[src/rtl/fc_post_proc_pkg.sv]
// Shared fixed-point helpers for the FC datapath blocks (MAC array, post-processing, pooling).
// All widths and limits derive from these functions, so every block agrees on them.
package fc_post_proc_pkg;

  localparam int FC_ACC_W      = 23;
  localparam int FC_OUT_W      = 16;
  localparam int FC_FRAC_SHIFT = 7;

  // Width of an accumulator after one sign-extension bit is added ahead of the bias add.
  function automatic int fc_sext_w(input int acc_w);
    return acc_w + 1;
  endfunction

  function automatic longint fc_pow2(input int n);
    return longint'(1) << n;
  endfunction

  function automatic longint fc_sat_max(input int w);
    return fc_pow2(w - 1) - longint'(1);
  endfunction

  function automatic longint fc_sat_min(input int w);
    return -fc_pow2(w - 1);
  endfunction

endpackage

[src/rtl/fc_scale_sat.sv]
// Combinational rescale: optional round-half-up, arithmetic shift, optional ReLU, saturate or wrap.
// Also used by the conv post-processor, so it stays free of any pipeline state.
module fc_scale_sat
  import fc_post_proc_pkg::*;
#(
  parameter int ACC_W      = FC_ACC_W,
  parameter int OUT_W      = FC_OUT_W,
  parameter int FRAC_SHIFT = FC_FRAC_SHIFT,
  parameter int RELU_EN    = 1,
  parameter int SAT_EN     = 1,
  parameter int ROUND_EN   = 0
) (
  input  logic signed [fc_sext_w(ACC_W)-1:0] sum,
  output logic        [OUT_W-1:0]            res
);

  localparam int SW = fc_sext_w(ACC_W);
  // Wide enough that rounding never overflows and the saturation limits always fit.
  localparam int XW = SW + OUT_W + 1;

  localparam logic signed [XW-1:0] RND   = (ROUND_EN != 0) ? XW'(fc_pow2(FRAC_SHIFT - 1)) : '0;
  localparam logic signed [XW-1:0] MAX_V = XW'(fc_sat_max(OUT_W));
  localparam logic signed [XW-1:0] MIN_V = XW'(fc_sat_min(OUT_W));

  logic signed [XW-1:0] ext;
  logic signed [XW-1:0] shr;

  always_comb begin
    ext = {{(XW-SW){sum[SW-1]}}, sum} + RND;
    shr = ext >>> FRAC_SHIFT;
    if (RELU_EN != 0 && shr[XW-1]) shr = '0;
    res = shr[OUT_W-1:0];
    if (SAT_EN != 0) begin
      if (shr > MAX_V)      res = MAX_V[OUT_W-1:0];
      else if (shr < MIN_V) res = MIN_V[OUT_W-1:0];
    end
  end

endmodule

[src/rtl/fc_post_proc.sv]
// FC output post-processor: bias add, rescale and clamp, then write into a per-neuron bank.
// Tracks vector completion through a sticky done flag and a saturating write count.
module fc_post_proc
  import fc_post_proc_pkg::*;
#(
  parameter int ACC_W      = FC_ACC_W,
  parameter int BIAS_W     = 16,
  parameter int OUT_W      = FC_OUT_W,
  parameter int FRAC_SHIFT = FC_FRAC_SHIFT,
  parameter int NUM_OUT    = 10,
  parameter int ADDR_W     = 4,
  parameter int RELU_EN    = 1,
  parameter int SAT_EN     = 1,
  parameter int ROUND_EN   = 0
) (
  input  logic              clk,
  input  logic              rst_n,
  input  logic              clr,
  input  logic              in_valid,
  input  logic [ACC_W-1:0]  in_acc,
  input  logic [BIAS_W-1:0] in_bias,
  input  logic [ADDR_W-1:0] in_addr,
  input  logic              in_last,
  output logic              wr_valid,
  input  logic [ADDR_W-1:0] rd_addr,
  output logic [OUT_W-1:0]  rd_data,
  output logic              done,
  output logic [ADDR_W:0]   wr_cnt,
  output logic              err
);

  localparam int SW     = fc_sext_w(ACC_W);
  // vld_pipe[0] qualifies the stage-1 register, vld_pipe[STAGES] the stage-2 register.
  localparam int STAGES = 1;
  localparam logic [ADDR_W:0] NUM_OUT_L = (ADDR_W+1)'(NUM_OUT);

  typedef struct packed {
    logic signed [SW-1:0] sum;
    logic [ADDR_W-1:0]    addr;
    logic                 last;
  } s1_t;

  typedef struct packed {
    logic [OUT_W-1:0]  res;
    logic [ADDR_W-1:0] addr;
    logic              last;
  } s2_t;

  logic [STAGES:0]  vld_pipe;
  s1_t              s1_q;
  s2_t              s2_q;
  logic [OUT_W-1:0] res_d;
  logic [OUT_W-1:0] bank [NUM_OUT];
  logic             in_range;
  logic             wr_miss;

  always_ff @(posedge clk or negedge rst_n) begin
    if (!rst_n) vld_pipe <= '0;
    else        vld_pipe <= {vld_pipe[STAGES-1:0], in_valid};
  end

  // Data registers carry no reset: the valid pipe alone decides whether they matter.
  always_ff @(posedge clk) begin
    s1_q.sum  <= {in_acc[ACC_W-1], in_acc} + {{(SW-BIAS_W){in_bias[BIAS_W-1]}}, in_bias};
    s1_q.addr <= in_addr;
    s1_q.last <= in_last;
    s2_q.res  <= res_d;
    s2_q.addr <= s1_q.addr;
    s2_q.last <= s1_q.last;
  end

  fc_scale_sat #(
    .ACC_W      (ACC_W),
    .OUT_W      (OUT_W),
    .FRAC_SHIFT (FRAC_SHIFT),
    .RELU_EN    (RELU_EN),
    .SAT_EN     (SAT_EN),
    .ROUND_EN   (ROUND_EN)
  ) u_scale (
    .sum (s1_q.sum),
    .res (res_d)
  );

  assign in_range = {1'b0, s2_q.addr} < NUM_OUT_L;
  assign wr_valid = vld_pipe[STAGES] & in_range;
  assign wr_miss  = vld_pipe[STAGES] & ~in_range;

  always_ff @(posedge clk or negedge rst_n) begin
    if (!rst_n) begin
      for (int i = 0; i < NUM_OUT; i++) bank[i] <= '0;
    end else if (wr_valid) begin
      for (int i = 0; i < NUM_OUT; i++)
        if (s2_q.addr == ADDR_W'(i)) bank[i] <= s2_q.res;
    end
  end

  // Decoded read keeps addresses beyond NUM_OUT from indexing past the array.
  always_comb begin
    rd_data = '0;
    for (int i = 0; i < NUM_OUT; i++)
      if (rd_addr == ADDR_W'(i)) rd_data = bank[i];
  end

  // clr beats a coincident commit for status; the bank write above still lands.
  always_ff @(posedge clk or negedge rst_n) begin
    if (!rst_n) begin
      done   <= 1'b0;
      wr_cnt <= '0;
      err    <= 1'b0;
    end else if (clr) begin
      done   <= 1'b0;
      wr_cnt <= '0;
      err    <= 1'b0;
    end else begin
      if (wr_valid) begin
        if (wr_cnt != '1) wr_cnt <= wr_cnt + (ADDR_W+1)'(1);
        if (s2_q.last)    done   <= 1'b1;
      end
      if (wr_miss) err <= 1'b1;
    end
  end

endmodule

[config.mk]
export PLATFORM = ihp-sg13g2
export DESIGN_NAME = fc_post_proc
export DESIGN_NICKNAME = d
export VERILOG_FILES = /design/src/rtl/fc_post_proc_pkg.sv /design/src/rtl/fc_scale_sat.sv /design/src/rtl/fc_post_proc.sv
export SDC_FILE = /design/constraint.sdc
export NUM_CORES = 1
export LEC_CHECK = 0
export ABC_AREA = 1
export BUFFER_PORTS_ARGS = -buffer_cell sg13g2_buf_2
export CAP_MARGIN = 0
export CORE_MARGIN = 18
export CORE_UTILIZATION = 50
export CTS_BUF_LIST = sg13g2_buf_16
export CTS_CLUSTER_SIZE = 4
export DETAILED_ROUTE_END_ITERATION = 7
export PLACE_DENSITY_LB_ADDON = 0.3
export SLEW_MARGIN = 20
export SYNTH_ARGS = -nofsm -noshare
export SYNTH_HDL_FRONTEND = slang
export SYNTH_SLANG_ARGS = --single-unit
export TNS_END_PERCENT = 10
[constraint.sdc]
create_clock -name clk -period 2.2 [get_ports clk]
set_clock_uncertainty 0.1 [all_clocks]
set_input_delay 0.66 -clock clk [delete_from_list [all_inputs] [get_ports clk]]
set_output_delay 0.66 -clock clk [all_outputs]
set_load 0.02 [all_outputs]
======== Word-level counts from Yosys, hierarchy flattened ========
Cells that the tools add are included.
word-level totals
  output and inout port bits .............. 24
  register bits after elaboration ......... 219
  bits of input ports ..................... 52
  logic and storage cells ................. 85
operators by class
  reductions and logical operators ........ 18
  magnitude comparators ................... 3
  multiplexer cells ....................... 20
  equal/unequal tests ..................... 19
  bitwise gates (word level) .............. 3
  add/sub/neg operators ................... 2
operator list
  operator                                                         count
  2-to-1 mux 16 bit                                                12
  greater-than comparator 41 x 16 -> 1 bit, second input constant  1
  < comparator 41 x 16 -> 1 bit, second input constant             1
  equality test 4 x 3 -> 1 bit, second input constant              8
  adder 23 x 16 -> 24 bit                                          1
  AND reduction 2 bit                                              12
  equality test 4 x 2 -> 1 bit, second input constant              4
  equality test 4 bit, second input constant                       4
  2-to-1 mux 5 bit                                                 3
  equality test 4 x 1 -> 1 bit, second input constant              2
  logical NOT 4 bit                                                2
  nonzero test 2 bit                                               4
  adder 5 x 1 -> 5 bit, second input constant                      1
  2-to-1 mux 1 bit                                                 5
  inequality test 5 bit, second input constant                     1
  < comparator 4 bit, second input constant                        1
  AND 1 bit                                                        2
  NOT 1 bit                                                        1

======== Logic depth before layout (Yosys ltp) ========
Gate-level depths: netlist of the first run.
  word-level depth ........................ 11
  gate-level depth with buffers ........... 23
  gate-level depth less buffers ........... 23

======== Hierarchy ========
From an unflattened synthesis of the first run, not the netlist that was laid out.
second synthesis, totals
  cell total of the unflattened synthesis .. 1027
  area, all modules ....................... 17881.4 um^2
modules (own cells, without submodules)
  module        cells an instance  seq. area each (um^2)  area each (um^2)  instances
  fc_post_proc  992                10728.5                17440.5           1
  fc_scale_sat  35                 0.0                    440.9             1

======== Worst setup path after synthesis of the first run ========
No wires, ideal clock.
  kind .................................... input -> output
  start point ............................. input rd_addr[3]
  end point ............................... output rd_data[12]
  arrival time ............................ 1436 ps
  required time ........................... 1440 ps
  stages on the path ...................... 8
  slack ................................... 4 ps
  buffers on the path ..................... 1
  cell sequence ........................... inv_1 nand2_1 inv_1 nand2_1 inv_1 buf_1 a221oi_1 nand4_1
between the ends
  cells in the longest elaborated chain, start to end .. 11
  elaborated cells on any way between the ends .. 20
  those cells by class .................... 9 x eq/ne; 10 x mux; 1 x reduce/logical
RTL lines
  element                         line                 source
  from (decl)                     fc_post_proc.sv:25   input logic [ADDR_W-1:0] rd_addr,
  logical NOT 4 bit               fc_post_proc.sv:101  if (rd_addr == ADDR_W'(i)) rd_data = bank[i];
  2-to-1 mux 16 bit (9 in a row)  fc_post_proc.sv:101
  2-to-1 mux 16 bit *             fc_post_proc.sv:101
  to (decl)                       fc_post_proc.sv:26   output logic [OUT_W-1:0] rd_data,
Every way passes the cells marked *; elsewhere a longest branch is shown, timed or not.

======== Final worst setup path of the first run ========
  start point ............................. input rd_addr[0]
  end point ............................... output rd_data[2]
Same word-level chain as after synthesis.

==> results of run 1 <==
==> worst max-delay path: cells and delay by family <==
kind	cells	cell delay, ns
buffers and inverters	6	0.49
AO/OA/AOI/OAI	1	0.09
AND/OR/NAND/NOR	3	0.31
==> cells in the final DEF, fill, tap and decap left out, drive strengths merged <==
cell,instances
nand2,231
nand3,15
nor2,66
tiehi,43
nand4,15
xnor2,10
a221oi,18
a21o,2
o21ai,135
buf,303
nor3,6
dfrbpq,212
xor2,8
a21oi,63
a22oi,46
and2,6
nor2b,27
and3,4
or2,6
inv,78
tielo,1
nand2b,3
==> cells in the mapped netlist, drive strengths merged <==
library cell / number
nand2: 231
dfrbpq: 212
o21ai: 135
inv: 78
nor2: 66
a21oi: 63
buf: 48
a22oi: 46
nor2b: 27
a221oi: 18
nand3: 15
nand4: 15
xnor2: 10
xor2: 8
and2: 6
nor3: 6
or2: 6
and3: 4
nand2b: 3
a21o: 2
tiehi: 1
tielo: 1
==> through the flow <==
stage,setup WS [ns],setup TNS [ns],instances
floorplan,0.00365,0,1043
global placement,-0.168,-2.19,1225
detailed placement,-0.217,-2.78,1225
CTS,-0.0812,-0.684,1293
global route,-0.182,-1.78,1298
finish,-0.106,-0.673,1298
==> timing repair <==
item | 4_1_cts | 5_1_grt
cloned | 0 | 0
resized for setup | 35 | 18
setup endpoints to repair | 16 | 16
pin swaps | 10 | 10
setup buffers | 3 | 5
hold endpoints to repair | 0 | 0
==> report_power, final <==
part	switching [uW]	internal, uW	total, uW
Sequential	298	6330	6630
Clock	1510	4270	5790
Combinational	625	446	1070
Total	2440	11000	13500
==> worst max-delay path by stage <==
stage	from	endpoint	slack (ns)	cells past startpoint
after floorplan	rd_addr[3]	rd_data[12]	0.004	8
after global placement	rd_addr[3]	rd_data[2]	-0.17	11
after detailed placement	rd_addr[3]	rd_data[14]	-0.22	9
after CTS	rd_addr[1]	rd_data[13]	-0.08	8
after global routing	rd_addr[1]	rd_data[1]	-0.18	11
final	rd_addr[0]	rd_data[2]	-0.11	10
==> metal layers <==
layer	wire, um	vias up	global-route usage
Metal2	17600	3667	0.229
Metal3	15400	224	0.152
Metal1	-	4088	-
Metal4	1280	0	0.000360
Metal5	0	-	0
==> final cells by class <==
| cell class | instances | area, um^2 |
|---|---|---|
| timing repair buffer | 238 | 2300 |
| sequential | 212 | 10400 |
| inverter | 78 | 504 |
| multi-input combinational | 661 | 5980 |
| tie | 44 | 319 |
| fill | 1541 | 11100 |
| clock buffer | 65 | 2950 |
==> logic make-up after synthesis <==
kind of cell              Yosys count  share of synthesized area
AOI/OAI and AO/OA                 264                      0.151
xor gates and xnor gates           18                     0.0152
buffers and inverters             126                     0.0480
DFF                               212                      0.606
other                               2                   0.000847
and+or+nand+nor                   379                      0.179
==> registers in the layout, indices dropped and copies added, names as in the netlist <==
signal and cells:
bank 160, done 1, err 1, s1_q 22, s2_q 21, vld_pipe 2
wr_cnt 5
==> run summary, run 1 <==
Via count: 7,979
Max-fanout violation count: 0
GRT Util Overall: 0.0933
Die Area: 0.0489 mm^2
Tapcells: 0
Crit path cell chain: buf_16 -> nor2b_2 -> nand2_2 -> inv_2 -> buf_8 -> buf_1 -> buf_1 -> a22oi_1 -> nand4_1 -> buf_2
Syn Area/Cell: 17.1 um^2
FF-to-FF path depth: 8
Fraction of the yosys area taken by sequential cells: 0.606
Max-Slew Margin vs Limit: 0.741
Overall die height: 221 um
CTS Buffer Depth: 3
Post-Synthesis Cells: 1,001
Synth top area share: 0.606
Initial core utilization: 0.511
Skew-Pair Late Insertion Delay: 0.27 ns
Critical Path End Type: output port
Top cells by area, synth: dfrbpq_1, nand2_1, o21ai_1
Startpoint class of the critical path: input pin
Failing checks: setup timing
PortBufs: 75
Design area: 0.0224 mm^2
Worst setup path category: input pin to output port
Most area-hungry cell type in the Yosys netlist: dfrbpq_1
Worst-path fanout max: 8
Min-delay src: s1_q[0]$_DFF_P_
Yosys cell types: 31
# hold bufs at CTS: 0
Proportion of layout cells with a drive suffix above 1: 0.196
Clock root buffer master: buf_16
WHS Endpoint: s2_q[0]$_DFF_P_
Min-delay worst type: flip-flop to flip-flop
Cell repeated most along the worst path: buf_1
WHS Path Cells: 0
Final core occ: 0.669
WL per Instance: 26.4 um
Tcrit/Tclk final: 1.05
Std-Cell Rows: 48
TritonCTS Buffers: 62
Final #Nets: 1,349
R2r setup slk: 0.34 ns
Ant diodes: 0
Critical Path Max Stage Delay: 0.17 ns
Status: complete, but fails checks
Fin. Hold Viols: 0
Placed inst area: 0.0191 mm^2
Design Power: 13,500 uW
Largest net degree at the start of global routing: 9
Total gr overflow: 0
Initial antenna violation count: 0
WHS: 0.0898 ns
Iter 0 DRT Violations: 458
Peak supply drop: 31.2 mV
Final Worst Setup Slack: -0.106 ns
Htree depth: 3
Critical Path AT: 1.55 ns
Max Fclk: 434 MHz
Post-Syn Area: 0.0171 mm^2
TritonRoute pass-1 iters: 4
Reg-to-reg startpoint: s2_q[2]$_DFF_P_
First-pass GRT wire length: 53,400 um
Leakage: 0.889 uW
RSZ-0062 raised after global routing: yes
CTS tree: done
Routed Antenna Nets: 0
CTS clock-pin slew for the worst setup and hold paths: 0.02 ns
Die W: 221 um
Flop and latch count out of synthesis: 212
Slew @ Worst Pin: 0.651 ns
PD cells: 601 mW/mm^2
DRC violations left: 0
Maxcap violations: 0
Minimum clock period: 2.31 ns
Vias per cell: 6.15
Req. time, crit path: 1.44 ns
Final WL: 34,300 um
Final slew viol count: 0
Worst path slowest cell: nand4_1
Vias in the first global route: 8,029
Total core area: 0.0335 mm^2
Synth warn: 1
I/O pin count: 76
DP Wirelength: 24,600 um
GP Congestion: 0.551
Finish-stage setup viols: 14
Area Overhead vs Synth: 30.9%
Terminus of the critical flop-to-flop path: bank[21]$_DFFE_PN0P_
Clock sink count: 212
No activity file was read; power rests on OpenSTA's default activity.
==> inputs of run 2 (changes only) <==
--- a/config.mk
+++ b/config.mk
@@ -13,7 +13,8 @@
 export CTS_BUF_LIST = sg13g2_buf_16
 export CTS_CLUSTER_SIZE = 4
 export DETAILED_ROUTE_END_ITERATION = 7
-export PLACE_DENSITY_LB_ADDON = 0.3
+export GPL_TIMING_DRIVEN = 0
+export PLACE_DENSITY = 0.71
 export SLEW_MARGIN = 20
 export SYNTH_ARGS = -nofsm -noshare
 export SYNTH_HDL_FRONTEND = slang
==> run 2 against run 1 <==
  * The run still ends with setup timing unresolved
  * Critical path depth rose by 2
  * Critical path type unchanged
  * Hold slack got worse by 0.00082 ns
  * Design area rose by 0.98%
  * Core utilization rose by 0.65 points
  * Wire length rose by 30%
==> run summary, run 2 (synthesis results as in run 1) <==
Status: complete, but fails checks
Failing checks: setup timing
Cell repeated most along the worst path: nand2_2
Slew @ Worst Pin: 0.328 ns (-0.322 ns)
First-pass GRT wire length: 64,200 um (+20%)
Clock power frac: 0.429 (about the same)
Proportion of layout cells with a drive suffix above 1: 0.187 (-0.00958)
Overall die height: 221 um (unchanged)
Die W: 221 um (unchanged)
Finish-stage setup viols: 16 (+2)
Internal power: 11,000 uW (about the same)
Largest Register: bank
Final #Nets: 1,346 (-0.22%)
Minimum clock period: 2.39 ns (+0.0816 ns)
I/O pin count: 76 (unchanged)
Critical Path End Type: output port
Largest register FFs: 160 (unchanged)
Reg power frac: 0.489 (-0.003)
Placed inst area: 0.0188 mm^2 (-2.0%)
Die Area: 0.0489 mm^2 (unchanged)
Tapcells: 0 (unchanged)
Fin. Hold Viols: 0 (unchanged)
Min-delay src: s1_q[1]$_DFF_P_
Initial core utilization: 0.511 (unchanged)
Clock root buffer master: buf_16
Ant diodes: 0 (unchanged)
DP Wirelength: 31,800 um (+29%)
RSZ-0062 raised after global routing: yes
Critical Path Max Stage Delay: 0.22 ns (+0.05 ns)
Worst setup path category: input pin to output port
Switch Pwr: 2500 uW (+2.5%)
Total core area: 0.0335 mm^2 (unchanged)
Tcrit/Tclk final: 1.09 (+0.0371)
TritonRoute pass-1 iters: 5 (+1)
Leakage: 0.894 uW (+0.56%)
WL Metal4: 4580 um (+260%)
GRT Util Overall: 0.120 (+0.0263)
Min-delay worst type: flip-flop to flip-flop
Area Overhead vs Synth: 32.2%
Final core occ: 0.676 (+0.00655)
WL per Instance: 34.4 um (+30%)
Fillers: 1,485 (-3.6%)
Max-fanout violation count: 0 (unchanged)
CTS Buffer Depth: 3 (unchanged)
Most common cell after layout, fill and taps aside: dfrbpq_1
Maxcap violations: 0 (unchanged)
WHS Path Cells: 0 (unchanged)
Final slew viol count: 0 (unchanged)
R2r setup slk: 0.36 ns (+0.02 ns)
Critical Path AT: 1.63 ns (+0.08 ns)
Max Fclk: 419 MHz (-3.4%)
WHS Endpoint: s2_q[1]$_DFF_P_
PD cells: 598 mW/mm^2 (-0.53%)
CTS tree: done
Vias per cell: 6.69 (+8.9%)
Skew-Pair Late Insertion Delay: 0.27 ns (about the same)
Final WL: 44,500 um (+30%)
Worst path slowest cell: nand4_1
Largest net degree at the start of global routing: 9 (unchanged)
Commonest non-fill, non-tap cells in the layout: dfrbpq_1, nand2_1, o21ai_1
Req. time, crit path: 1.44 ns (about the same)
CTS clock-pin slew for the worst setup and hold paths: 0.02 ns (about the same)
FF-to-FF path depth: 10 (+2)
Clock sink count: 212 (unchanged)
Crit path cell chain: buf_16 -> inv_8 -> nand2_2 -> inv_4 -> nand2_2 -> inv_4 -> buf_8 -> nand2_2 -> nand3_1 -> a221oi_1 -> nand4_1 -> buf_2
Std-Cell Rows: 48 (unchanged)
Metal2 WL: 19,600 um (+11%)
Design area: 0.0227 mm^2 (+0.98%)
Comb power frac: 0.082 (+0.003)
Htree depth: 3 (unchanged)
Reg-to-reg startpoint: s2_q[3]$_DFF_P_
Routed Antenna Nets: 0 (unchanged)
DRC violations left: 0 (unchanged)
Worst-path fanout max: 3 (-5)
TritonCTS Buffers: 62 (unchanged)
Startpoint class of the critical path: input pin
Setup_tns: -2.27 ns (-1.60 ns)
Total gr overflow: 0 (unchanged)
Via count: 8,669 (+8.6%)
Max-Slew Margin vs Limit: 0.869 (+0.128)
Iter 0 DRT Violations: 548 (+20%)
GP Congestion: 0.553 (+0.31%)
Metal3 Wirelength: 20,100 um (+30%)
PortBufs: 73 (-2.7%)
Top Registers: bank (160), s1_q (22), s2_q (21)
Vias in the first global route: 8,454 (+5.3%)
Peak supply drop: 19.7 mV (-37%)
Initial antenna violation count: 0 (unchanged)
Final Worst Setup Slack: -0.187 ns (-0.0816 ns)
Terminus of the critical flop-to-flop path: bank[8]$_DFFE_PN0P_
Sw Share: 0.184 (+0.00373)
==> run 2: critical path, delay by kind of cell <==
| family | cells | cell delay (ns) |
|---|---|---|
| compound gates | 1 | 0.12 |
| buf+inv | 6 | 0.38 |
| simple gates | 5 | 0.45 |
==> run 2: worst max-delay path by stage <==
stage	from	end	slack, ns	depth (start not counted)
2_1_floorplan	rd_addr[3]	rd_data[12]	0.004	8
3_3_place_gp	rst_n	bank[6]$_DFFE_PN0P_	-0.89	1
3_5_place_dp	rd_addr[3]	rd_data[13]	-0.85	9
4_1_cts	rd_addr[0]	rd_data[12]	-0.17	9
5_1_grt	rd_addr[0]	rd_data[8]	-0.21	9
6_report	rd_addr[3]	rd_data[13]	-0.19	12
==> run 2: repair_timing <==
item	CTS	global route
resized for setup	117	4
endpoints found under the setup margin	16	16
hold buffers	0	0
pin swaps	16	11
gates cloned	0	0
setup buffers	22	2
==> run 2: per-stage QoR <==
| stage | total power (uW) | std cells | hold WS [ns] | setup slack [ns] |
|---|---|---|---|---|
| floorplan | 7210 | 1043 | 0.0836 | 0.00365 |
| global placement | 7560 | 1116 | 0.0841 | -0.887 |
| detailed placement | 7650 | 1206 | 0.0848 | -0.851 |
| CTS | 13500 | 1293 | 0.0882 | -0.169 |
| global route | 13800 | 1295 | 0.0930 | -0.210 |
| finish | 13500 | 1295 | 0.0890 | -0.187 |
==> run 2: layout make-up <==
cell class	instances	area, um^2	area share
inverters	78	524	0.0231
clock buffers	65	2950	0.130
repair buffers	187	1950	0.0862
flip-flops and latches	212	10400	0.458
tie cells	44	319	0.0141
multi-input cells	661	5970	0.264
plain buffers	48	553	0.0244
==> run 2: power groups by stage <==
| stage | Sequential [uW] | Clock [uW] | Combinational, uW |
|---|---|---|---|
| floorplan | 6540 | 0 | 667 |
| global placement | 6630 | 0 | 923 |
| detailed placement | 6630 | 0 | 1020 |
| CTS | 6610 | 5790 | 1080 |
| global route | 6670 | 5950 | 1220 |
| finish | 6620 | 5810 | 1110 |
==> run 2: routing by layer <==
layer | up-vias | track usage | share of wire
Metal5 | - | 0.000430 | 0.0049
Metal4 | 23 | 0.0161 | 0.10
Metal3 | 517 | 0.194 | 0.45
Metal2 | 4056 | 0.278 | 0.44
Metal1 | 4073 | - | -
==> inputs of run 3 (changes only) <==
--- a/config.mk
+++ b/config.mk
@@ -9,12 +9,12 @@
 export BUFFER_PORTS_ARGS = -buffer_cell sg13g2_buf_2
 export CAP_MARGIN = 0
 export CORE_MARGIN = 18
-export CORE_UTILIZATION = 50
+export CORE_UTILIZATION = 59
 export CTS_BUF_LIST = sg13g2_buf_16
 export CTS_CLUSTER_SIZE = 4
 export DETAILED_ROUTE_END_ITERATION = 7
 export GPL_TIMING_DRIVEN = 0
-export PLACE_DENSITY = 0.71
+export PLACE_DENSITY = 0.82
 export SLEW_MARGIN = 20
 export SYNTH_ARGS = -nofsm -noshare
 export SYNTH_HDL_FRONTEND = slang
==> run 3 against run 2 <==
  * The run still ends with setup timing unresolved
  * Highest routed layer unchanged
  * Flip-flop and latch count stayed put
  * Fmax fell by 4.6%
  * Largest power group unchanged
  * Critical path type unchanged
  * Core utilization is 12 points higher
==> run summary, run 3 (synthesis results as in run 1) <==
Status: complete, but fails checks
Failing checks: setup timing
Commonest non-fill, non-tap cells in the layout: dfrbpq_1, nand2_1, o21ai_1
Overall die height: 206 um (-6.6%)
Placed inst area: 0.0188 mm^2 (unchanged)
Crit path cell chain: buf_2 -> nor2b_2 -> nand2_2 -> inv_4 -> buf_8 -> buf_8 -> a221oi_1 -> nand4_1 -> buf_2
Reg-to-reg startpoint: s2_q[2]$_DFF_P_
Maxcap violations: 0 (unchanged)
Most common cell after layout, fill and taps aside: dfrbpq_1
PortBufs: 73 (unchanged)
Ant diodes: 0 (unchanged)
Htree depth: 3 (unchanged)
CTS Buffer Depth: 3 (unchanged)
Std-Cell Rows: 44 (-8.3%)
Max Fclk: 400 MHz (-4.6%)
Die W: 206 um (-6.6%)
CP endpoint: rd_data[11]
Min-delay worst type: flip-flop to flip-flop
Minimum clock period: 2.50 ns (+0.115 ns)
Clock root buffer master: buf_16
WL Metal4: 8800 um (+92%)
Proportion of layout cells with a drive suffix above 1: 0.183 (-0.00350)
Worst path slowest cell: nand4_1
Final WL: 48,800 um (+9.7%)
TritonCTS Buffers: 62 (unchanged)
Placement Setup Slack: -0.828 ns (+0.0226 ns)
Max-Slew Margin vs Limit: 0.864 (-0.00544)
Routed Antenna Nets: 0 (unchanged)
Terminus of the critical flop-to-flop path: bank[24]$_DFFE_PN0P_
Largest net degree at the start of global routing: 9 (unchanged)
Initial antenna violation count: 0 (unchanged)
Metal2 WL: 20,300 um (+3.7%)
WL per Instance: 37.9 um (+10%)
CTS clock-pin slew for the worst setup and hold paths: 0.02 ns (about the same)
Tcrit/Tclk final: 1.14 (+0.0521)
CP Launch Point: rd_addr[1]
Area Overhead vs Synth: 30.9%
Top Registers: bank (160), s1_q (22), s2_q (21)
Area taken by multi-input logic gates: 0.00598 mm^2 (+0.12%)
Slew @ Worst Pin: 0.342 ns (+0.0136 ns)
WHS Path Cells: 0 (unchanged)
Max-fanout violation count: 0 (unchanged)
Skew-Pair Late Insertion Delay: 0.27 ns (about the same)
Initial core utilization: 0.606 (+0.0953)
Total core area: 0.0283 mm^2 (-16%)
Via count: 9,165 (+5.7%)
Vias in the first global route: 8,978 (+6.2%)
Min-delay src: s1_q[3]$_DFF_P_
DRC violations left: 0 (unchanged)
Final #Nets: 1,338 (-0.59%)
RSZ-0062 raised after global routing: yes
DP Wirelength: 31,100 um (-2.1%)
Final slew viol count: 0 (unchanged)
GP Congestion: 0.582 (+5.2%)
Tapcells: 0 (unchanged)
Final core occ: 0.794 (+0.118)
Req. time, crit path: 1.44 ns (about the same)
PD cells: 610 mW/mm^2 (+2.0%)
Fillers: 956 (-36%)
Critical Path Max Stage Delay: 0.24 ns (+0.02 ns)
Worst setup path category: input pin to output port
Critical Path End Type: output port
Largest register FFs: 160 (unchanged)
Total gr overflow: 0 (unchanged)
Design area: 0.0224 mm^2 (-0.99%)
TritonRoute pass-1 iters: 5 (unchanged)
Leakage: 0.596 uW (-33%)
Metal3 Wirelength: 19,000 um (-5.3%)
Register area: 0.0104 mm^2 (unchanged)
Iter 0 DRT Violations: 1,066 (+95%)
Critical Path AT: 1.74 ns (+0.11 ns)
CTS tree: done
Startpoint class of the critical path: input pin
I/O pin count: 76 (unchanged)
GRT Util Overall: 0.153 (+0.0331)
First-pass GRT wire length: 70,900 um (+10%)
Final Worst Setup Slack: -0.302 ns (-0.115 ns)
Setup_tns: -2.97 ns (-0.704 ns)
Largest Register: bank
FF-to-FF path depth: 10 (unchanged)
Finish-stage setup viols: 16 (unchanged)
Worst-path fanout max: 8 (+5)
Clock sink count: 212 (unchanged)
Peak supply drop: 5.97 mV (-70%)
R2r setup slk: 0.16 ns (-0.20 ns)
Vias per cell: 7.12 (+6.4%)
Fin. Hold Viols: 0 (unchanged)
Die Area: 0.0426 mm^2 (-13%)
WHS: 0.0919 ns (+0.00299 ns)
==> run 3: repair_timing <==
item | 4_1_cts | 5_1_grt
pin swaps | 14 | 7
setup buffers | 16 | 0
setup endpoints to repair | 16 | 16
cloned | 0 | 0
hold buffers | 0 | 0
resized for setup | 100 | 8
==> run 3: critical path, delay by kind of cell <==
family	cells	cell delay (ns)
buffers and inverters	5	0.48
AND/OR/NAND/NOR	3	0.42
AO/OA/AOI/OAI	1	0.19
==> run 3: how the worst min path moves through the flow <==
stage                                  to  slack (ns)
finish                    s2_q[3]$_DFF_P_        0.09
global route        vld_pipe[1]$_DFF_PN0_        0.10
CTS                       s2_q[3]$_DFF_P_        0.09
detailed placement  vld_pipe[1]$_DFF_PN0_        0.09
global placement          s2_q[0]$_DFF_P_        0.08
floorplan                 s2_q[0]$_DFF_P_        0.08
==> run 3: final cells by class <==
class	instances	share of cell area
Buffer	48	0.0210
Timing Repair Buffer	179	0.0806
Sequential cell	212	0.463
Inverter	78	0.0231
Multi-Input combinational cell	661	0.267
Clock buffer	65	0.131
Tie cell	44	0.0142
==> run 3: where the power goes <==
group | internal (uW) | total (uW) | switching, uW
Combinational | 438 | 1180 | 743
Sequential | 6330 | 6670 | 340
Clock | 4270 | 5820 | 1550
==> run 3: layer usage <==
metal	GRT usage	vias to the layer above	part of all wire
Metal4	0.0681	68	0.18
Metal1	-	4075	-
Metal2	0.352	4186	0.42
Metal3	0.211	836	0.39
Metal5	0.00322	-	0.014
==> run 3: metrics by stage <==
| step | std cells | total power (uW) |
|---|---|---|
| after floorplan | 1043 | 7210 |
| final | 1287 | 13700 |
| after detailed placement | 1206 | 7660 |
| after CTS | 1287 | 13500 |
| after global routing | 1287 | 13900 |
| after global placement | 1116 | 7550 |
